`config.mk`:
```
export PLATFORM = ihp-sg13g2
export DESIGN_NAME = oob_dev_ctrl
export DESIGN_NICKNAME = d
export VERILOG_FILES = /design/src/rtl/oob_dev_ctrl.sv
export SDC_FILE = /design/constraint.sdc
export NUM_CORES = 1
export LEC_CHECK = 0
export BUFFER_PORTS_ARGS = -buffer_cell sg13g2_buf_4
export CAP_MARGIN = 0
export CORE_MARGIN = 25
export CORE_UTILIZATION = 52
export CTS_CLUSTER_DIAMETER = 150
export DETAILED_ROUTE_END_ITERATION = 10
export PLACE_DENSITY = 0.85
export SLEW_MARGIN = 20
export SYNTH_ARGS = -nofsm -noshare
export SYNTH_HDL_FRONTEND = slang
export SYNTH_SLANG_ARGS = --single-unit
```
`constraint.sdc`:
```
create_clock -name clk -period 1.85 [get_ports clk]
set_input_delay 0.37 -clock clk [delete_from_list [all_inputs] [get_ports clk]]
set_output_delay 0.37 -clock clk [all_outputs]
set_load 0.01 [all_outputs]
```
`src/rtl/oob_dev_ctrl.sv`:
```
// Device-side SATA OOB responder: COMRESET -> COMINIT, COMWAKE exchange, ALIGNp/SYNCp bring-up, then data pass-through.
// Latency: all outputs registered; txcominit/txcomwake pulse 1 cycle after state entry, tx data path 1 cycle in LINK_UP.
// No backpressure: fixed-rate stream; OOB_DEV_DEBUG_EN exposes {retry, sync_cnt, 2'b0, state} on debug.
module oob_dev_ctrl #(
    parameter int DATA_BYTE_WIDTH = 4,      // only 4 is supported
    parameter int CLK_SPEED_GRADE = 1,      // 1: 75 MHz, 2: 150 MHz, 4: 300 MHz
    parameter int COMWAKE_TMO     = 16384,
    parameter int ALIGN_TMO       = 65536,
    parameter int MAX_RETRY       = 3
) (
    input  logic                         clk,
    input  logic                         rst,
    input  logic                         gtx_ready,
    input  logic                         rxcominitdet_in,
    input  logic                         rxcomwakedet_in,
    input  logic                         rxelecidle_in,
    input  logic                         txcomfinish_in,
    output logic                         txcominit,
    output logic                         txcomwake,
    output logic                         txelecidle,
    input  logic [DATA_BYTE_WIDTH*8-1:0] txdata_in,
    input  logic [DATA_BYTE_WIDTH-1:0]   txcharisk_in,
    output logic [DATA_BYTE_WIDTH*8-1:0] txdata_out,
    output logic [DATA_BYTE_WIDTH-1:0]   txcharisk_out,
    input  logic [DATA_BYTE_WIDTH*8-1:0] rxdata_in,
    input  logic [DATA_BYTE_WIDTH-1:0]   rxcharisk_in,
    input  logic                         rxbyteisaligned,
    output logic                         phy_ready,
    output logic                         link_down,
    output logic [11:0]                  debug
);

    localparam int DW = DATA_BYTE_WIDTH * 8;
    localparam int KW = DATA_BYTE_WIDTH;

    localparam logic [DW-1:0] ALIGNP  = DW'(32'h7B4A4ABC);
    localparam logic [DW-1:0] SYNCP   = DW'(32'hB5B5957C);
    localparam logic [KW-1:0] K_FIRST = KW'(1);

    // Timeout fires on the cycle the counter equals limit-1.
    localparam logic [19:0] CW_LAST = 20'(COMWAKE_TMO * CLK_SPEED_GRADE - 1);
    localparam logic [19:0] AL_LAST = 20'(ALIGN_TMO * CLK_SPEED_GRADE - 1);
    localparam logic [3:0]  RETRY_LIMIT = 4'(MAX_RETRY);

    typedef enum logic [3:0] {
        IDLE          = 4'd0,
        SEND_CI       = 4'd1,
        WAIT_CW       = 4'd2,
        SEND_CW       = 4'd3,
        WAIT_IDLE_END = 4'd4,
        SEND_ALIGN    = 4'd5,
        SEND_SYNC     = 4'd6,
        LINK_UP       = 4'd7
    } state_t;

    state_t      state, state_nxt;
    logic [19:0] timer;
    logic [3:0]  retry, retry_nxt, retry_inc;
    logic [1:0]  sync_cnt, sync_nxt;
    logic        miss_q;      // rxbyteisaligned was low last cycle in LINK_UP
    logic        idle_q;      // rxelecidle_in was high last cycle in LINK_UP
    logic        timeout;
    logic        link_drop;
    logic        rx_is_align;

    assign rx_is_align = (rxdata_in == ALIGNP) && (rxcharisk_in == K_FIRST);
    assign retry_inc   = (retry == 4'hF) ? retry : retry + 4'd1;

    // Next-state logic: handshake progression, timeouts with retry, COMRESET override last.
    always_comb begin
        state_nxt = state;
        retry_nxt = retry;
        sync_nxt  = 2'd0;
        timeout   = 1'b0;
        link_drop = 1'b0;
        case (state)
            IDLE: begin
                // retry is kept while idling so the debug view shows why we gave up
                if (rxcominitdet_in) begin
                    state_nxt = SEND_CI;
                    retry_nxt = 4'd0;
                end
            end
            SEND_CI: begin
                if (txcomfinish_in) state_nxt = WAIT_CW;
            end
            WAIT_CW: begin
                if (rxcomwakedet_in)       state_nxt = SEND_CW;
                else if (timer == CW_LAST) timeout   = 1'b1;
            end
            SEND_CW: begin
                if (txcomfinish_in) state_nxt = WAIT_IDLE_END;
            end
            WAIT_IDLE_END: begin
                if (!rxelecidle_in) state_nxt = SEND_ALIGN;
            end
            SEND_ALIGN: begin
                if (rxbyteisaligned && rx_is_align) state_nxt = SEND_SYNC;
                else if (timer == AL_LAST)          timeout   = 1'b1;
            end
            SEND_SYNC: begin
                if (rx_is_align) begin
                    sync_nxt = 2'd0;
                end else if (sync_cnt == 2'd2) begin
                    state_nxt = LINK_UP;
                    retry_nxt = 4'd0;
                end else begin
                    sync_nxt = sync_cnt + 2'd1;
                end
            end
            LINK_UP: begin
                if ((!rxbyteisaligned && miss_q) || (rxelecidle_in && idle_q)) begin
                    state_nxt = IDLE;
                    link_drop = 1'b1;
                end
            end
            default: state_nxt = IDLE;
        endcase

        if (timeout) begin
            retry_nxt = retry_inc;
            state_nxt = (retry_inc >= RETRY_LIMIT) ? IDLE : SEND_CI;
        end

        // A host COMRESET always restarts the handshake, even over a same-cycle timeout.
        if (rxcominitdet_in && state != IDLE && state != SEND_CI) begin
            state_nxt = SEND_CI;
            retry_nxt = retry;
            sync_nxt  = 2'd0;
            link_drop = (state == LINK_UP);
        end
    end

    // State, timer and counters; losing gtx_ready behaves like reset.
    always_ff @(posedge clk) begin
        if (rst || !gtx_ready) begin
            state    <= IDLE;
            timer    <= 20'd0;
            retry    <= 4'd0;
            sync_cnt <= 2'd0;
            miss_q   <= 1'b0;
            idle_q   <= 1'b0;
        end else begin
            state    <= state_nxt;
            if (state_nxt != state) timer <= 20'd0;
            else if (timer != '1)   timer <= timer + 20'd1;
            retry    <= retry_nxt;
            sync_cnt <= sync_nxt;
            miss_q   <= (state == LINK_UP) && (state_nxt == LINK_UP) && !rxbyteisaligned;
            idle_q   <= (state == LINK_UP) && (state_nxt == LINK_UP) && rxelecidle_in;
        end
    end

    // Registered outputs: OOB pulses on the first cycle of their state, tx mux by current state.
    always_ff @(posedge clk) begin
        if (rst || !gtx_ready) begin
            txcominit     <= 1'b0;
            txcomwake     <= 1'b0;
            txelecidle    <= 1'b1;
            txdata_out    <= '0;
            txcharisk_out <= '0;
            phy_ready     <= 1'b0;
            link_down     <= 1'b0;
        end else begin
            txcominit  <= (state == SEND_CI) && (timer == 20'd0);
            txcomwake  <= (state == SEND_CW) && (timer == 20'd0);
            // Follows the next state so the line leaves idle on the same edge we enter SEND_ALIGN.
            txelecidle <= !(state_nxt inside {SEND_ALIGN, SEND_SYNC, LINK_UP});
            phy_ready  <= (state_nxt == LINK_UP) && rxbyteisaligned;
            link_down  <= link_drop;
            case (state)
                SEND_ALIGN: begin
                    txdata_out    <= ALIGNP;
                    txcharisk_out <= K_FIRST;
                end
                SEND_SYNC: begin
                    txdata_out    <= SYNCP;
                    txcharisk_out <= K_FIRST;
                end
                LINK_UP: begin
                    txdata_out    <= txdata_in;
                    txcharisk_out <= txcharisk_in;
                end
                default: begin
                    txdata_out    <= '0;
                    txcharisk_out <= '0;
                end
            endcase
        end
    end

`ifdef OOB_DEV_DEBUG_EN
    assign debug = {retry, sync_cnt, 2'b00, state};
`else
    assign debug = 12'h000;
`endif

endmodule
```
==> metrics.sh <==
SYNTH_WARNINGS=1
WORST-R2R-SETUP-SLACK_NS=0.14
HP-START='txdata_in[0]'
LAYOUT_MIN_CYCLE_TIME_NS=1.71
CLOCKROOTBUFFER='sg13g2_buf_4'
MULTI_INPUT_AREA_SQ_UM=2660
ANTENNA_VIOLATING_NETS_POST_ROUTE=0
DRIVE_ABOVE_1_SHARE_PCT=24.8
LAYOUT.CELLS.MOST_COMMON='sg13g2_buf_4'
NUMBER_OF_DESIGN_RULE_VIOLATIONS_LEFT_BY_THE_FIRST_DETAILED_ROUTER_ITERATION=327
MAX_CLOCK_FREQ_MHz=586
FINAL_UTIL_PCT=77.4
CTS_RESIZED=0
SWITCHING_POWER_uW=524
ROUTED-WL-METAL4_UM=892
CTS_BUFFER_DEPTH=2
VDD_DROP_MAX_uV=5200
CTS_BUFFERS=17
R2R_END='timer[10]'
POWER.DENSITY_CELL_AREA_nW_PER_UM2=357
NUM_ROWS=29
ANTENNA_VIOLATIONS_BEFORE_REPAIR=0
POST_DRT_WL_PER_CELL_UM=26.0
PLACEABLECOREAREA_SQ_UM=12300
WORST_SKEW_PAIR.LATE_LATENCY_NS=0.33
CAP_VIOLATIONS=0
POST-PLACE-CELLS=617
POST_CTS_HOLD_BUFFER_COUNT=0
PERIOD_SHARE_PCT=92.3
CLOCK_POWER_SHARE_PCT=32.1
FIRST_GLOBAL_VIAS=3528
RR_WORST_DEPTH=10
GRT_START_MAX_NET_PINS=17
DIE-AREA_SQ_UM=26600
FINALWIRELENGTH_UM=16800
GRT_PASS1_WL_UM=25400
CRITICAL_PATH_PEAK_FANOUT=8
GRT_SETUP_UNREPAIRED='false'
POWER.SHARE.SEQUENTIAL_PCT=62.0
VIA_COUNT=3620
SYNTH_CELLS=405
MAXSLEWHEADROOM_PCT=87.7
WORST-ENDPOINT-ARRIVAL_NS=1.92
SLEW_VIOL_FINAL=0
SYNTHDOMINANTCELLAREASHARE_PCT=53.1
CTS.HTREE.LEVELS=4
FLIP_FLOP_AND_LATCH_AREA_SQ_UM=3530
SYNTH.AVG_CELL_AREA_SQ_UM=16.4
SYNTH.CELL_AREA_SQ_UM=6640
INITIAL_STANDARD_CELL_UTILIZATION_OF_THE_CORE_PCT=53.9
TIMING.HOLD.WORST_PATH_DEPTH=2
FILL_CELLS=535
NUMBER_OF_STORAGE_ELEMENTS_IN_THE_SYNTHESIS_NETLIST=72
INSERTEDDIODECOUNT=0
FINAL_ESTIMATED_ROUTING_CONGESTION_IN_GLOBAL_PLACEMENT=0.582
REGTOREGSTARTPOINT='timer[9]'
ROUTE.LAYER.METAL2.WL_UM=9080
METAL3WIRELENGTH_UM=6830
FINAL-SETUP-VIOL-COUNT=0
MOSTFREQUENTLAYOUTCELLS='sg13g2_buf_4, sg13g2_dfrbpq_1, sg13g2_tiehi, sg13g2_inv_1, sg13g2_a21oi_1'
TOTAL_POWER_DRAW_uW=3400
WORST_EP_REQUIRED_TIME_NS=2.06
DIE_HEIGHT_UM=163
VIOLATIONS='fanout limit'
SWSHARE_PCT=15.4
TOP_LAYER='Metal4'
CLOCK_SINKS=72
HPWLAFTERDP_UM=13900
WORST_CLOCK_SKEW_NS=0.00350
TIMING.HOLD.WORST.CLASS='in -> reg'
LENGTH_OF_THE_FIRST_DETAILED_ROUTING_PASS_IN_ITERATIONS=4
POST_SYNTH_NUM_CELL_TYPES=33
TAP-CELL-COUNT=0
FINAL_NET_COUNT=720
RESULT_OF_THE_RUN='complete, but fails checks'
PORTBUFFERS=120
POWER.SHARE.COMBINATIONAL_PCT=6.0
HOLD_VIOL_FINAL=0
WORST-SETUP-PATH-TYPE='reg -> reg'
PIN_COUNT=133
TRITONCTS_CLOCK_TREE='built'
POST-SYNTH-TOP-AREA-CELL='sg13g2_dfrbpq_1'
WORST_HOLD_PATH.ENDPOINT='txdata_out[0]'
DRV_FANOUT=1
START_KIND='flip-flop'
TIMING.CRITICAL_PATH.TO_TYPE='flip-flop'
INTERNAL_POWER_COMPONENT_uW=2880
SETUP_TOTAL_NEGATIVE_SLACK_NS=0
HORIZONTAL_EXTENT_OF_THE_DIE_UM=163
POST_DRT_VIA_CELL_RATIO=5.60
POST_SYNTH_MAIN_AREA_CONTRIBUTORS='sg13g2_dfrbpq_1, sg13g2_a21oi_1, sg13g2_nand3_1, sg13g2_inv_1, sg13g2_nor4_1'
LAYOUT.CELLS.NON_FILLER=646
GRT_OVERFLOW=0
DETAIL_ROUTE.DRC_VIOLATIONS=0
GRT_USE_TOTAL_PCT=8.71
AREAGROWTHSYNTHTOFINISH_PCT=43.5
WORST_SETUP_HOLD_PATH_CLK_SLEW_NS=0.03
SHARE_OF_THE_YOSYS_CHIP_AREA_BELONGING_TO_REGISTERS_PCT=53.1
TIGHTESTPINTRANSITION_NS=0.308
P_LEAK_uW=0.239
[logic make-up (layout without fill, tap and decap cells)]
logic type      after synthesis  count (layout)  synth area share [%]
simple gates                182             182                  27.5
mux                           2               2                 0.546
compound gates               69              69                  10.0
flops                        72              72                  53.1
other cells                   2              84                 0.219
buf+inv                      69             228                  6.66
xor+xnor                      9               9                  1.97
[how the worst max path moves through the flow]
stage | from | endpoint | slack [ns] | cells after the start
after floorplan | rxdata_in[2] | timer[10] | 0.16 | 8
after global placement | rxdata_in[2] | timer[11] | -0.02 | 10
after detailed placement | rxdata_in[2] | timer[10] | -0.09 | 10
after CTS | timer[9] | timer[15] | 0.04 | 8
after global routing | timer[9] | timer[3] | 0.001 | 9
final | timer[9] | timer[10] | 0.14 | 10
[stage by stage]
stage	worst slack, ns	hold WS (ns)	area, sq um
after floorplan	0.165	0.254	7240
after global placement	-0.0165	0.257	9070
after detailed placement	-0.0925	0.273	9070
after CTS	0.0425	0.171	9500
after global routing	0.00125	0.156	9530
final	0.143	0.187	9530
[layer usage]
layer   vias up  global-route usage [%]
Metal1     1847                       -
Metal2     1629                    23.5
Metal3      144                    12.4
Metal4        0                   0.309
Metal5        -                       0
[power by group through the flow]
stage | Combinational (uW) | Sequential [uW] | Clock, uW
finish | 203 | 2110 | 1090
global route | 222 | 2110 | 1180
CTS | 197 | 2110 | 1110
detailed placement | 196 | 2130 | 0
global placement | 190 | 2130 | 0
floorplan | 81.9 | 2130 | 0
[state kept, by name (all words and copies together), names as in the netlist, 2 cells and up]
name / cells
txdata_out: 32
txcharisk_out: 4
state: 3
sync_cnt: 2
retry: 4
timer: 20
[layout make-up]
class                           count  area share (%)
Clock buffer                       17            4.11
Timing Repair Buffer              158            21.6
Multi-Input combinational cell    262            27.9
Sequential cell                    72            37.0
Clock inverter                      8           0.457
Inverter                           45            2.57
Tie cell                           84            6.39
[synth_stat cells (all sizes together)]
library cell and n:
tiehi 1, or3 2, nand2 23, and2 19
inv 45, nand3 32, a21oi 48, o21ai 15
a221oi 4, tielo 1, xor2 1, or4 3
a22oi 1, or2 6, nand2b 8, xnor2 8
dfrbpq 72, nor2b 5, a21o 1, mux2 2
nand4 15, buf 24, and3 7, nor2 16
nor4 20, nor3 20, and4 6
[critical path, cell delays in order, from the launching register on]
cell and delay [ns]:
sg13g2_dfrbpq_1 0.25, sg13g2_nand4_1 0.25, sg13g2_nor4_2 0.21, sg13g2_buf_2 0.15, sg13g2_a21oi_2 0.07, sg13g2_and3_1 0.12
sg13g2_and3_2 0.12, sg13g2_nor3_2 0.11, sg13g2_buf_8 0.11, sg13g2_buf_2 0.13, sg13g2_nor3_2 0.07
[what timing repair did]
action / CTS / global route
setup endpoints to repair: 0 / 19
setup buffers: 0 / 4
endpoints found under the hold margin: 0 / 0
Power figures use the tool's default switching activity.
